**src/rtl/tron_pkg.sv**
```systemverilog
// ---------------------------------------------------------------------------
// tron_pkg
// Shared types for the light-cycle match sequencer.
//   game_state_t  : encoding of the top-level game-state FSM that drives the
//                   sequencer's Game_State input
//   match_state_t : internal states of match_controller
//   timer_width() : bit width of the shared frame down-counter
// ---------------------------------------------------------------------------
package tron_pkg;

  typedef enum logic [2:0] {
    MENU          = 3'd0,
    ROUND_PAUSED  = 3'd1,
    ROUND_STARTED = 3'd2,
    BLUE_WINS     = 3'd3,
    RED_WINS      = 3'd4
  } game_state_t;

  typedef enum logic [2:0] {
    IDLE,
    COUNTDOWN,
    PLAY,
    ROUND_END,
    WAIT_EXIT
  } match_state_t;

  // The counter only ever holds (frames - 1), so $clog2 of the larger frame
  // count is enough; floor at 1 bit so a 1-frame setting still elaborates.
  function automatic int timer_width(input int a, input int b);
    int m;
    m = (a > b) ? a : b;
    return ($clog2(m) < 1) ? 1 : $clog2(m);
  endfunction

endpackage

```
**src/rtl/match_controller_frame_timer.sv**
```systemverilog
// ---------------------------------------------------------------------------
// frame_timer
// Loadable down-counter measuring video frames. Load wins over tick; the
// count stops at zero.
//   Clk      : system clock
//   Reset_n  : asynchronous active-low reset (count cleared to 0)
//   load     : load load_val this cycle
//   load_val : value to load
//   tick     : decrement by one (ignored at zero)
//   zero     : count is zero
// ---------------------------------------------------------------------------
module frame_timer #(
  parameter int W = 7
) (
  input  logic         Clk,
  input  logic         Reset_n,
  input  logic         load,
  input  logic [W-1:0] load_val,
  input  logic         tick,
  output logic         zero
);

  logic [W-1:0] r_count;

  always_ff @(posedge Clk or negedge Reset_n) begin
    if (!Reset_n) begin
      r_count <= '0;
    end else if (load) begin
      r_count <= load_val;
    end else if (tick && (r_count != '0)) begin
      r_count <= r_count - 1'b1;
    end
  end

  assign zero = (r_count == '0);

endmodule

```
**src/rtl/match_controller.sv**
```systemverilog
// ---------------------------------------------------------------------------
// match_controller
// Round/match sequencer for the two-player light-cycle game: runs the 3-2-1
// countdown, gates motion, scores crashes once per frame and reports the
// round/match result back to the game-state FSM.
//   Clk, Reset_n           : clock, asynchronous active-low reset
//   frame_tick             : one-cycle pulse per video frame
//   Game_State             : top-level game state
//   blue_crash, red_crash  : collision levels, valid on frame_tick
//   motion_en              : players may advance
//   countdown              : digit shown during countdown (3,2,1; else 0)
//   blue_score, red_score  : rounds won, saturating at WIN_SCORE
//   Reset_Round            : pulse, round over and match continues
//   Blue_W, Red_W          : pulse, match won
//
// state     | meaning
// ----------+-----------------------------------------------------------
// IDLE      | waiting for Game_State == ROUND_STARTED
// COUNTDOWN | showing 3,2,1, COUNT_FRAMES frames per digit, motion held
// PLAY      | players moving, crashes sampled on frame_tick
// ROUND_END | holding END_FRAMES frames after a crash, then result pulse
// WAIT_EXIT | result issued, waiting for Game_State to leave ROUND_STARTED
// ---------------------------------------------------------------------------
module match_controller
  import tron_pkg::*;
#(
  parameter int WIN_SCORE    = 3,
  parameter int COUNT_FRAMES = 60,
  parameter int END_FRAMES   = 90,
  parameter int SCORE_W      = 4
) (
  input  logic               Clk,
  input  logic               Reset_n,
  input  logic               frame_tick,
  input  game_state_t        Game_State,
  input  logic               blue_crash,
  input  logic               red_crash,
  output logic               motion_en,
  output logic [1:0]         countdown,
  output logic [SCORE_W-1:0] blue_score,
  output logic [SCORE_W-1:0] red_score,
  output logic               Reset_Round,
  output logic               Blue_W,
  output logic               Red_W
);

  localparam int TW = timer_width(COUNT_FRAMES, END_FRAMES);
  localparam logic [TW-1:0]      CNT_LOAD = TW'(COUNT_FRAMES - 1);
  localparam logic [TW-1:0]      END_LOAD = TW'(END_FRAMES - 1);
  localparam logic [SCORE_W-1:0] WIN      = SCORE_W'(WIN_SCORE);

  if ((WIN_SCORE < 1) || (WIN_SCORE > 15) || (WIN_SCORE > (2 ** SCORE_W) - 1)) begin : g_bad_score_w
    $error("match_controller: WIN_SCORE must be 1..15 and fit in SCORE_W bits");
  end

  match_state_t       r_state;
  logic [1:0]         r_countdown;
  logic               r_motion_en;
  logic [SCORE_W-1:0] r_blue_score;
  logic [SCORE_W-1:0] r_red_score;
  logic               r_reset_round;
  logic               r_blue_w;
  logic               r_red_w;

  logic               w_abort;
  logic               w_crash;
  logic               w_zero;
  logic               w_load;
  logic               w_tick;
  logic [TW-1:0]      w_load_val;

  // Leaving ROUND_STARTED mid-round cancels it without a result pulse.
  assign w_abort = (Game_State != ROUND_STARTED) &&
                   ((r_state == COUNTDOWN) || (r_state == PLAY) || (r_state == ROUND_END));
  assign w_crash = frame_tick && (blue_crash || red_crash);

  // Timer loads on state entry (and per countdown digit); a tick in the
  // entry cycle is swallowed because load wins inside the timer.
  always_comb begin
    w_load     = 1'b0;
    w_load_val = CNT_LOAD;
    w_tick     = 1'b0;
    if (!w_abort) begin
      case (r_state)
        IDLE:      w_load = (Game_State == ROUND_STARTED);
        COUNTDOWN: begin
          if (frame_tick && !w_zero)                        w_tick = 1'b1;
          else if (frame_tick && (r_countdown > 2'd1))      w_load = 1'b1;
        end
        PLAY: begin
          if (w_crash) begin
            w_load     = 1'b1;
            w_load_val = END_LOAD;
          end
        end
        ROUND_END: w_tick = frame_tick && !w_zero;
        default:   ;
      endcase
    end
  end

  frame_timer #(.W(TW)) u_frame_timer (
    .Clk      (Clk),
    .Reset_n  (Reset_n),
    .load     (w_load),
    .load_val (w_load_val),
    .tick     (w_tick),
    .zero     (w_zero)
  );

  function automatic logic [SCORE_W-1:0] sat_inc(input logic [SCORE_W-1:0] s);
    return (s >= WIN) ? s : s + 1'b1;
  endfunction

  always_ff @(posedge Clk or negedge Reset_n) begin
    if (!Reset_n) begin
      r_state       <= IDLE;
      r_countdown   <= 2'd0;
      r_motion_en   <= 1'b0;
      r_blue_score  <= '0;
      r_red_score   <= '0;
      r_reset_round <= 1'b0;
      r_blue_w      <= 1'b0;
      r_red_w       <= 1'b0;
    end else begin
      r_reset_round <= 1'b0;
      r_blue_w      <= 1'b0;
      r_red_w       <= 1'b0;
      if (w_abort) begin
        r_state     <= IDLE;
        r_motion_en <= 1'b0;
        r_countdown <= 2'd0;
      end else begin
        case (r_state)
          IDLE: begin
            r_motion_en <= 1'b0;
            if (Game_State == ROUND_STARTED) begin
              r_state     <= COUNTDOWN;
              r_countdown <= 2'd3;
            end
          end
          COUNTDOWN: begin
            if (frame_tick && w_zero) begin
              if (r_countdown > 2'd1) begin
                r_countdown <= r_countdown - 2'd1;
              end else begin
                r_countdown <= 2'd0;
                r_motion_en <= 1'b1;
                r_state     <= PLAY;
              end
            end
          end
          PLAY: begin
            if (w_crash) begin
              // The crashing player's opponent takes the round; both = draw.
              if (blue_crash && !red_crash) r_red_score  <= sat_inc(r_red_score);
              if (red_crash && !blue_crash) r_blue_score <= sat_inc(r_blue_score);
              r_motion_en <= 1'b0;
              r_state     <= ROUND_END;
            end
          end
          ROUND_END: begin
            if (frame_tick && w_zero) begin
              if (r_blue_score >= WIN)     r_blue_w      <= 1'b1;
              else if (r_red_score >= WIN) r_red_w       <= 1'b1;
              else                         r_reset_round <= 1'b1;
              r_state <= WAIT_EXIT;
            end
          end
          WAIT_EXIT: begin
            if (Game_State != ROUND_STARTED) r_state <= IDLE;
          end
          default: r_state <= IDLE;
        endcase
      end
      if (Game_State == MENU) begin
        r_blue_score <= '0;
        r_red_score  <= '0;
      end
    end
  end

  assign motion_en   = r_motion_en;
  assign countdown   = r_countdown;
  assign blue_score  = r_blue_score;
  assign red_score   = r_red_score;
  assign Reset_Round = r_reset_round;
  assign Blue_W      = r_blue_w;
  assign Red_W       = r_red_w;

endmodule

```
**config.mk**
```make
export PLATFORM = asap7
export DESIGN_NAME = match_controller
export DESIGN_NICKNAME = d
export VERILOG_FILES = /design/src/rtl/tron_pkg.sv /design/src/rtl/match_controller_frame_timer.sv /design/src/rtl/match_controller.sv
export SDC_FILE = /design/constraint.sdc
export NUM_CORES = 1
export LEC_CHECK = 0
export BUFFER_PORTS_ARGS = -buffer_cell BUFx3_ASAP7_75t_R
export CAP_MARGIN = 20
export CORE_ASPECT_RATIO = 1.75
export CORE_MARGIN = 3
export CORE_UTILIZATION = 52
export CORNER = TC
export DETAILED_ROUTE_END_ITERATION = 8
export GPL_TIMING_DRIVEN = 0
export HOLD_SLACK_MARGIN = 12.0
export PLACE_DENSITY_LB_ADDON = 0.25
export SLEW_MARGIN = 20
export SYNTH_ARGS = -nofsm -noshare
export SYNTH_HDL_FRONTEND = slang
export SYNTH_SLANG_ARGS = --single-unit
```
**constraint.sdc**
```tcl
# times in ps, capacitances in fF
create_clock -name Clk -period 265 [get_ports Clk]
set_clock_uncertainty 15 [all_clocks]
set_input_delay 26.5 -clock Clk [delete_from_list [all_inputs] [get_ports Clk]]
set_output_delay 26.5 -clock Clk [all_outputs]
set_load 10 [all_outputs]
```
==> After elaboration in Yosys (flattened, before gate mapping) <==
Index checks and enable logic that the tools add are counted.
{ "classes": {"addsub": 4, "n_mul": 0, "n_div": 0, "order_cmp": 3, "eq_ne": 15, "shift": 0, "n_mux": 57, "bitwise_logic": 0, "reduce_logical": 30} }
{ "op_table": {"columns": ["op", "n"], "rows": [
  ["$mux 4", 12],
  ["$mux 7", 5],
  ["$mux 1", 24],
  ["$mux 3", 7],
  ["$pmux 3 s5", 1],
  ["$ne 3x3->1 const B", 4],
  ["$reduce_and 5->1", 2],
  ["$reduce_bool 2->1", 5],
  ["$eq 3x2->1 const B", 3],
  ["$ne 3x2->1 const B", 3],
  ["$add 4x1->4 const B", 2],
  ["$ge 4x2->1 const B", 2],
  ["$logic_and 1x1->1", 8],
  ["$mux 2", 4],
  ["$logic_not 7->1", 1],
  ["$reduce_bool 7->1", 1],
  ["$sub 7x1->7 const B", 1],
  ["$logic_not 3->1", 2],
  ["$ne 2x1->1 const B", 3],
  ["$pmux 1 s3", 2],
  ["$reduce_and 6->1", 1],
  ["$pmux 2 s2", 1],
  ["$reduce_and 4->1", 1],
  ["$reduce_bool 4->1", 1],
  ["9 further kinds", 13]
]} }
{ "word_totals": {"register_bits": 24, "latch_bits": 0, "mem_bits_rw": 0, "rom_bits": 0, "inputBits": 8, "output_inout_bits": 14, "wordCells": 118, "memories": 0} }

==> Longest topological paths before layout <==
Gate-level depths: netlist (run 1).
{ "depth": {"word_depth": 9, "depth_mapped": 6, "depth_no_buf": 5} }

==> Cells and area by module <==
From an unflattened synthesis (run 1), not the netlist that was laid out.
{ "unflattened": {"hier_cells": 160, "area_unflattened_um2": 21.578} }
{ "by_module_without_submodules": {"columns": ["module", "instances", "cells_each", "area_each_um2", "seq_area_each_um2"], "rows": [
  ["match_controller", 1, 113, 15.076, 6.444],
  ["frame_timer", 1, 47, 6.503, 2.654]
]} }

==> Worst setup path after synthesis (run 1) <==
OpenSTA, ideal clock, no wires.
{ "synth_timing": {"path_type": "flip-flop to flip-flop", "start": "reg r_countdown[1], in the netlist countdown[1]", "end": "reg u_frame_timer.r_count[6]", "setup_ps": 8.4, "t_arrival_ps": 254.1, "required_time_ps": 241.6, "slack_ps": -12.5, "stages_incl_launch_ff": 6, "path_buffers": 0, "period_less_slack_ps": 277.5, "cell_sequence": "DFFASRHQNx1 > INVx1 > AND4x1 > AOI221x1 > OR2x6 > AO22x2"} }
{ "synth_between": {"elab_chain_len": 7, "word_cells_on_any_way": 8, "cone_classes": "order compare (1); mux (5); reduce/logical (2)"} }
{ "synth_lines": {"columns": ["element", "line", "source"], "rows": [
  ["start, declared", "match_controller.sv:57", "logic [1:0] r_countdown;"],
  ["start signal, assigned", "match_controller.sv:145", "r_countdown <= r_countdown - 2'd1;"],
  ["$gt 2x1->1 (*)", "match_controller.sv:88", "else if (frame_tick && (r_countdown > 2'd1)) w_load = 1'b1;"],
  ["$logic_and 1x1->1 (*)", "match_controller.sv:88", null],
  ["$mux 1 (*)", "match_controller.sv:88", null],
  ["$mux 1 (*)", "match_controller.sv:87", "if (frame_tick && !w_zero) w_tick = 1'b1;"],
  ["$pmux 1 s3 (*)", "match_controller.sv:84", "case (r_state)"],
  ["$mux 1 (*)", "match_controller.sv:83", "if (!w_abort) begin"],
  ["$mux 7 / $reduce_bool 2->1 (equally long branches)", null, null],
  ["end signal, assigned", "match_controller_frame_timer.sv:29", "r_count <= load_val;"],
  ["end signal, assigned", "match_controller_frame_timer.sv:31", "r_count <= r_count - 1'b1;"],
  ["end, declared", "match_controller_frame_timer.sv:23", "logic [W-1:0] r_count;"]
]} }
Mark *: on every way between the ends. The rest lies on a longest branch, timed or not.
A chain may end at the register's enable or synchronous reset.

==> Final worst setup path (run 1) <==
{ "layout_timing": {"start": "reg u_frame_timer.r_count[3]", "end": "reg u_frame_timer.r_count[0]"} }
{ "layout_between": {"elab_chain_len": 8, "word_cells_on_any_way": 13, "cone_classes": "mux (7); reduce/logical (6)"} }
{ "layout_lines": {"columns": ["element", "line", "source"], "rows": [
  ["$logic_not 7->1", "match_controller_frame_timer.sv:35", "assign zero = (r_count == '0);"],
  ["$logic_not 1->1", "match_controller.sv:87, match_controller.sv:96", null],
  ["$logic_and 1x1->1", "match_controller.sv:87, match_controller.sv:96", null],
  ["$mux 1", "match_controller.sv:87", null],
  ["$pmux 1 s2", "match_controller.sv:84", null],
  ["$mux 1", "match_controller.sv:83", null],
  ["$logic_and 1x1->1", "match_controller_frame_timer.sv:30", "end else if (tick && (r_count != '0)) begin"],
  ["$reduce_bool 2->1 (no source line)", null, null]
]} }
Several ways; a longest one is shown, not always the timed one.

==> metrics.md, run 1 <==
| Metric | Value |
|---|---|
| Setup TNS | `-8.59 ps` |
| CP peak stage delay | `75 ps` |
| Area delta synth->final | `39.2%` |
| R2r setup slk | `-4 ps` |
| Setup ws final | `-4.05 ps` |
| Overall power | `179 µW` |
| TritonCTS buffer count | `3` |
| Layout Nets | `226` |
| CP Depth | `5` |
| Worst Setup EP | `u_frame_timer.r_count[0]$_DFFE_PN0P_` |
| Dpl ws | `-16.8 ps` |
| Die width | `10.8 µm` |
| Max-Cap Viols | `0` |
| Crit-path cells | `AND5x2, AND2x4, AOI221x1, OR2x6, NAND2x1` |
| Post-DR wirelength/cell | `1.63 µm` |
| Die height | `14.4 µm` |
| # port buffers | `21` |
| RD Place Congestion | `0.515` |
| Final Setup Violations | `4` |
| Tmin final | `269 ps` |
| Crit share post-route | `1.02` |
| Tightest hold margin | `13.9 ps` |
| Ys async rst share | `1.00` |
| Clock sinks | `24` |
| Initial Util | `0.541` |
| CTS tree | `done` |
| Worst skew pair latency | `51 ps` |
| Vias in the first global route | `1,522` |
| Share of cells above drive strength 1 | `0.429` |
| Peak VDD IR | `2660 µV` |
| Post-route DRC violation count | `0` |
| First-pass GRT wire length | `706 µm` |
| Worst r2r path cells | `5` |
| Final Slew Violations | `0` |
| Commonest non-fill, non-tap cells in the layout | `43 x BUFx3, 24 x DFFASRHQNx1, 24 x TIEHIx1` |
| Sequential power share | `0.437` |
| CP bufs+invs | `0` |
| Worst reg2reg startpoint | `u_frame_timer.r_count[3]$_DFFE_PN0P_` |
| Syn Area/Cell | `0.149 µm²` |
| GRT Residual Overflow | `0` |
| CP max FO | `6` |
| Largest net degree at the start of global routing | `25` |
| Crit Path Class | `reg2reg` |
| Critical Path AT | `292 ps` |
| Ant diodes | `0` |
| R2r endpoint | `u_frame_timer.r_count[0]$_DFFE_PN0P_` |
| Clock-pin slew on the worst setup and hold paths | `41 ps` |
| Leak pwr | `0.0248 µW` |
| Failing checks | `negative setup slack` |
| Slowest cell on crit path | `DFFASRHQNx1` |
| Number of fill cells in the layout | `205` |
| RSZ-0062 raised after global routing | `true` |
| Cell Area, Synth | `20.8 µm²` |
| PD cells | `6190 nW/µm²` |
| Setup crit start | `u_frame_timer.r_count[3]$_DFFE_PN0P_` |
| Via density per instance | `5.58` |
| Clk buf depth | `2` |
| Worst hold path class | `in2async` |
| Ys flop type | `DFFASRHQNx1` |
| Row count | `30` |
| Via count | `1,546` |
| Gr usage total | `0.0350` |
| Detailed Routing Iterations Pass 1 | `3` |
| CORE AREA | `38.5 µm²` |
| Comb pwr share | `0.299` |
| Root buffer cell | `BUFx2` |
| Fmax achieved | `3.72 GHz` |
| Final instance area | `29.0 µm²` |
| Post-synth cell types | `35` |
| Register area share after synthesis | `0.437` |
| Starting DRT DRC Count | `38` |
| Worst-Margin Slew | `104 ps` |
| Io pins | `22` |
| Post-route ant nets | `0` |
| Post-synthesis register bit count | `24` |
| Mapped Cells | `140` |
| Most common cell after layout, fill and taps aside | `BUFx3` |
| Clk pwr share | `0.265` |
| Worst EP required | `287 ps` |
| Max_slew headroom | `0.676` |
| Sw frac | `0.388` |
| Crit end category | `flop` |
| Routed WL | `451 µm` |
| CTS H-tree depth | `1` |
| CP delay by family, top | `simple AND/OR/NAND/NOR gates` |
| Cell Int Power | `110 µW` |
| CP Launch Type | `flop` |
| Psw | `69.6 µW` |
| DP HPWL | `338 µm` |
| Synth warnings | `1` |
| Placed Area | `25.8 µm²` |
| Fin. Hold Viols | `0` |
| Status | `finished with violations` |
| Die area | `155 µm²` |
## cells in the mapped netlist (3+ instances only)
cell type,instances,area share
AND3x1,8,0.034
AND4x1,7,0.034
AND5x1,3,0.017
AO21x1,4,0.017
AOI21x1,5,0.028
DFFASRHQNx1,24,0.44
INVx1,21,0.044
NAND2x1,6,0.025
NOR2x1,14,0.059
OA211x2,5,0.028
OA21x2,5,0.025
OAI21x1,4,0.022
OR3x1,3,0.013
XNOR2x2,6,0.046
## cell families (layout without fill, tap and decap cells)
kind of cell    count (synthesis)  after routing  synth area share
compound gates                 29             29             0.169
xor+xnor                        7              7            0.0540
buf+inv                        26             80            0.0666
flops                          24             24             0.437
other cells                     1             24           0.00210
simple gates                   53             53             0.271
## layer usage
layer	GRT usage	vias to the layer above	wire length [µm]
M6	0	0	0
M4	0.0152	14	44
M2	0.0594	842	132
M1	-	610	-
M3	0.0836	80	267
M5	0.00833	0	7
M7	0	-	0
## what timing repair did
action                                 CTS  global route
pin swaps                                5             6
setup buffers                           15             7
hold buffers                             7             0
gates resized for setup                  4             6
endpoints found under the hold margin   29             0
setup endpoints to repair                8            12
## power by group through the flow
stage,combinational (µW),sequential (µW),clock (µW)
global route,55.9,78.7,50.7
CTS,52.0,78.2,47.5
detailed placement,42.9,83.5,0
global placement,42.4,83.2,0
finish,53.6,78.4,47.5
floorplan,31.5,82.7,0
## registers in the layout, indices dropped and copies added (netlist names)
| name | cells |
|---|---|
| blue_score | 4 |
| Red_W | 1 |
| Reset_Round | 1 |
| motion_en | 1 |
| red_score | 4 |
| Blue_W | 1 |
| r_state | 3 |
| u_frame_timer.r_count | 7 |
| countdown | 2 |
## tightest hold or removal path, cell delays in order
cell and delay, ps:
BUFx2 13, BUFx2 16, BUFx3 14, BUFx2 50
## final cells by class
class	count	area, µm²	area share
buffer	4	0.452	0.0156
clock buffer	3	0.219	0.00755
clock inverter	1	0.0729	0.00252
inverter	22	1.06	0.0367
multi-input combinational	89	10.9	0.377
sequential	24	9.10	0.314
tap	60	1.75	0.0604
tie	24	1.05	0.0362
timing repair buffer	50	4.33	0.149
## stage by stage
stage               cells  utilization
floorplan             163            -
global placement      244        0.670
detailed placement    244        0.670
CTS                   270        0.727
global route          277        0.753
finish                277        0.753
## worst min path at each step
stage / to / slack [ps] / start
global route: blue_score[1]$_DFFE_PN0P_ / 16 / blue_crash
detailed placement: u_frame_timer.r_count[2]$_DFFE_PN0P_ / 21 / Reset_n
finish: u_frame_timer.r_count[2]$_DFFE_PN0P_ / 14 / Reset_n
CTS: blue_score[1]$_DFFE_PN0P_ / 14 / blue_crash
floorplan: Blue_W$_DFF_PN0_ / -10 / Reset_n
global placement: u_frame_timer.r_count[1]$_DFFE_PN0P_ / 20 / Reset_n
(Power assumes the default switching activity.)
==> inputs of run 2 (changes only) <==
CORE_UTILIZATION = 60   (was 52)
clock period = 320 ps   (was 265 ps; I/O delays follow)
==> run 2 against run 1 <==
Largest cell class unchanged. Fmax fell by 6.9%. Clock-buffer cell count unchanged. The flow now finishes without violations. Combinational power is 32% lower. Non-clock buffer count fell by 23. Clock power shrank 21%. First-iteration DRC count rose by 130%. Largest power group unchanged. Wire length down 12%. Critical endpoint is now red_score[0]$_DFFE_PN0P_. Register-to-register slack gained 35 ps. Critical path depth up 1. Cell count fell by 10%.
==> metrics.md, run 2 (same netlist as run 1, synthesis figures left out) <==
| Metric | Value |
|---|---|
| # port buffers | `21` |
| Post-route ant nets | `0` |
| First-pass GRT wire length | `671 µm` |
| Gr usage total | `0.0343` |
| Root buffer cell | `BUFx2` |
| Final Setup Violations | `0` |
| Commonest non-fill, non-tap cells in the layout | `24 x DFFASRHQNx1, 24 x TIEHIx1, 21 x INVx1, 21 x BUFx3, 14 x NOR2x1` |
| GRT Residual Overflow | `0` |
| Final instance area | `26.0 µm²` |
| CTS H-tree depth | `1` |
| Clock-pin slew on the worst setup and hold paths | `42 ps` |
| Leak pwr | `0.0197 µW` |
| Worst-Margin Slew | `103 ps` |
| Largest net degree at the start of global routing | `25` |
| Overall power | `140 µW` |
| Post-CTS Resized | `0` |
| Worst skew pair latency | `49 ps` |
| Final Slew Violations | `0` |
| Setup TNS | `0 ps` |
| Max-Cap Viols | `0` |
| Clock sinks | `24` |
| R2r endpoint | `red_score[0]$_DFFE_PN0P_` |
| Status | `completed` |
| RD Place Congestion | `0.527` |
| Clk buf depth | `2` |
| Postcts setup bufs | `0` |
| R2r setup slk | `31 ps` |
| Worst hold path class | `in2reg` |
| Reg with most FFs | `u_frame_timer.r_count` |
| CTS tree | `done` |
| Hold Startpoint | `Game_State[0]` |
| CP peak stage delay | `68 ps` |
| Max_slew headroom | `0.679` |
| # hold bufs at CTS | `6` |
| Die width | `10.5 µm` |
| Worst reg2reg startpoint | `r_state[1]$_DFFE_PN0P_` |
| Die height | `13.8 µm` |
| Vias in the first global route | `1,466` |
| Hold Path Stages | `4` |
| Share of cells above drive strength 1 | `0.330` |
| Detailed Routing Iterations Pass 1 | `2` |
| Crit-path cells | `BUFx6f, INVx1, AND4x2, AND5x1, XNOR2x2, NOR2x1` |
| CORE AREA | `31.9 µm²` |
| Die area | `144 µm²` |
| Fmax achieved | `3.46 GHz` |
| Starting DRT DRC Count | `89` |
| Io pins | `22` |
| Initial Util | `0.653` |
| Max FFs per register | `7` |
| Critical Path AT | `307 ps` |
| RSZ-0062 raised after global routing | `false` |
| Crit end category | `flop` |
| Post-DR wirelength/cell | `1.61 µm` |
| Slowest cell on crit path | `DFFASRHQNx1` |
| Setup crit start | `r_state[1]$_DFFE_PN0P_` |
| Placed Area | `25.2 µm²` |
| Via count | `1,449` |
| Fin. Hold Viols | `0` |
| Crit Path Class | `reg2reg` |
| Ant diodes | `0` |
| Routed WL | `399 µm` |
| Worst Hold Endpoint | `r_state[2]$_DFFE_PN0P_` |
| CP max FO | `9` |
| Via density per instance | `5.84` |
| Post-route DRC violation count | `0` |
| Row count | `27` |
| DP HPWL | `331 µm` |
| CP Launch Type | `flop` |
| Worst EP required | `338 ps` |
| PD cells | `5410 nW/µm²` |
| Tmin final | `289 ps` |
| Crit share post-route | `0.903` |
| TritonCTS buffer count | `3` |
| Layout Nets | `203` |
| Peak VDD IR | `2530 µV` |
| Worst r2r path cells | `6` |
| Area delta synth->final | `24.7%` |
-- run 2: cell count changes in the layout (fill, tap and decap cells not counted), sizes merged --
| cell | delta |
|---|---|
| BUF | -23 |
-- run 2: worst max-delay path by stage --
stage                                                      end  slack, ps  depth (start not counted)
after floorplan           u_frame_timer.r_count[6]$_DFFE_PN0P_         42                          5
after global placement                red_score[0]$_DFFE_PN0P_         41                          6
after detailed placement              red_score[0]$_DFFE_PN0P_         38                          6
after CTS                             red_score[0]$_DFFE_PN0P_         32                          6
after global routing                 blue_score[0]$_DFFE_PN0P_         26                          6
final                                 red_score[0]$_DFFE_PN0P_         31                          6
-- run 2: final cells by class --
type,count,area [µm²]
Multi-Input combinational cell,89,10.3
Inverter,22,0.977
Clock buffer,3,0.219
Fill cell,168,5.93
Sequential cell,24,9.10
Timing Repair Buffer,27,2.27
Tap cell,54,1.57
Clock inverter,1,0.0729
Buffer,4,0.408
Tie cell,24,1.05
-- run 2: where the power goes --
part	internal, µW	total (µW)	leakage [µW]	switching (µW)
registers	61.8	66.6	0.00376	4.76
clock network	11.1	37.7	0.000281	26.6
logic	14.2	36.2	0.0156	21.9
total	87.2	140	0.0197	53.3
-- run 2: routing by layer --
layer  part of all wire  up-vias  wire (µm)  global-route usage
M3                 0.58       73        231              0.0816
M5                0.015        0          6             0.00651
M1                    -      565          -                   -
M7                    0        -          0                   0
M4                 0.12       13         47              0.0197
M2                 0.29      798        114              0.0565
M6                    0        0          0                   0
-- run 2: per-stage QoR --
| step | util | worst slack (ps) | hold slack, ps | cells |
|---|---|---|---|---|
| 2_1_floorplan | - | 42.5 | -4.16 | 163 |
| 3_3_place_gp | 0.791 | 40.9 | 25.6 | 238 |
| 3_5_place_dp | 0.791 | 37.7 | 26.1 | 238 |
| 4_1_cts | 0.814 | 31.8 | 16.3 | 248 |
| 5_1_grt | 0.814 | 26.2 | 17.7 | 248 |
| 6_report | 0.814 | 31.1 | 18.8 | 248 |
-- run 2: critical path: cells and delay by family (launching register included) --
family                 cells  cell delay (ps)
XOR/XNOR                   1               40
flip-flops                 1               68
AND/OR/NAND/NOR            3              107
buffers and inverters      2               42
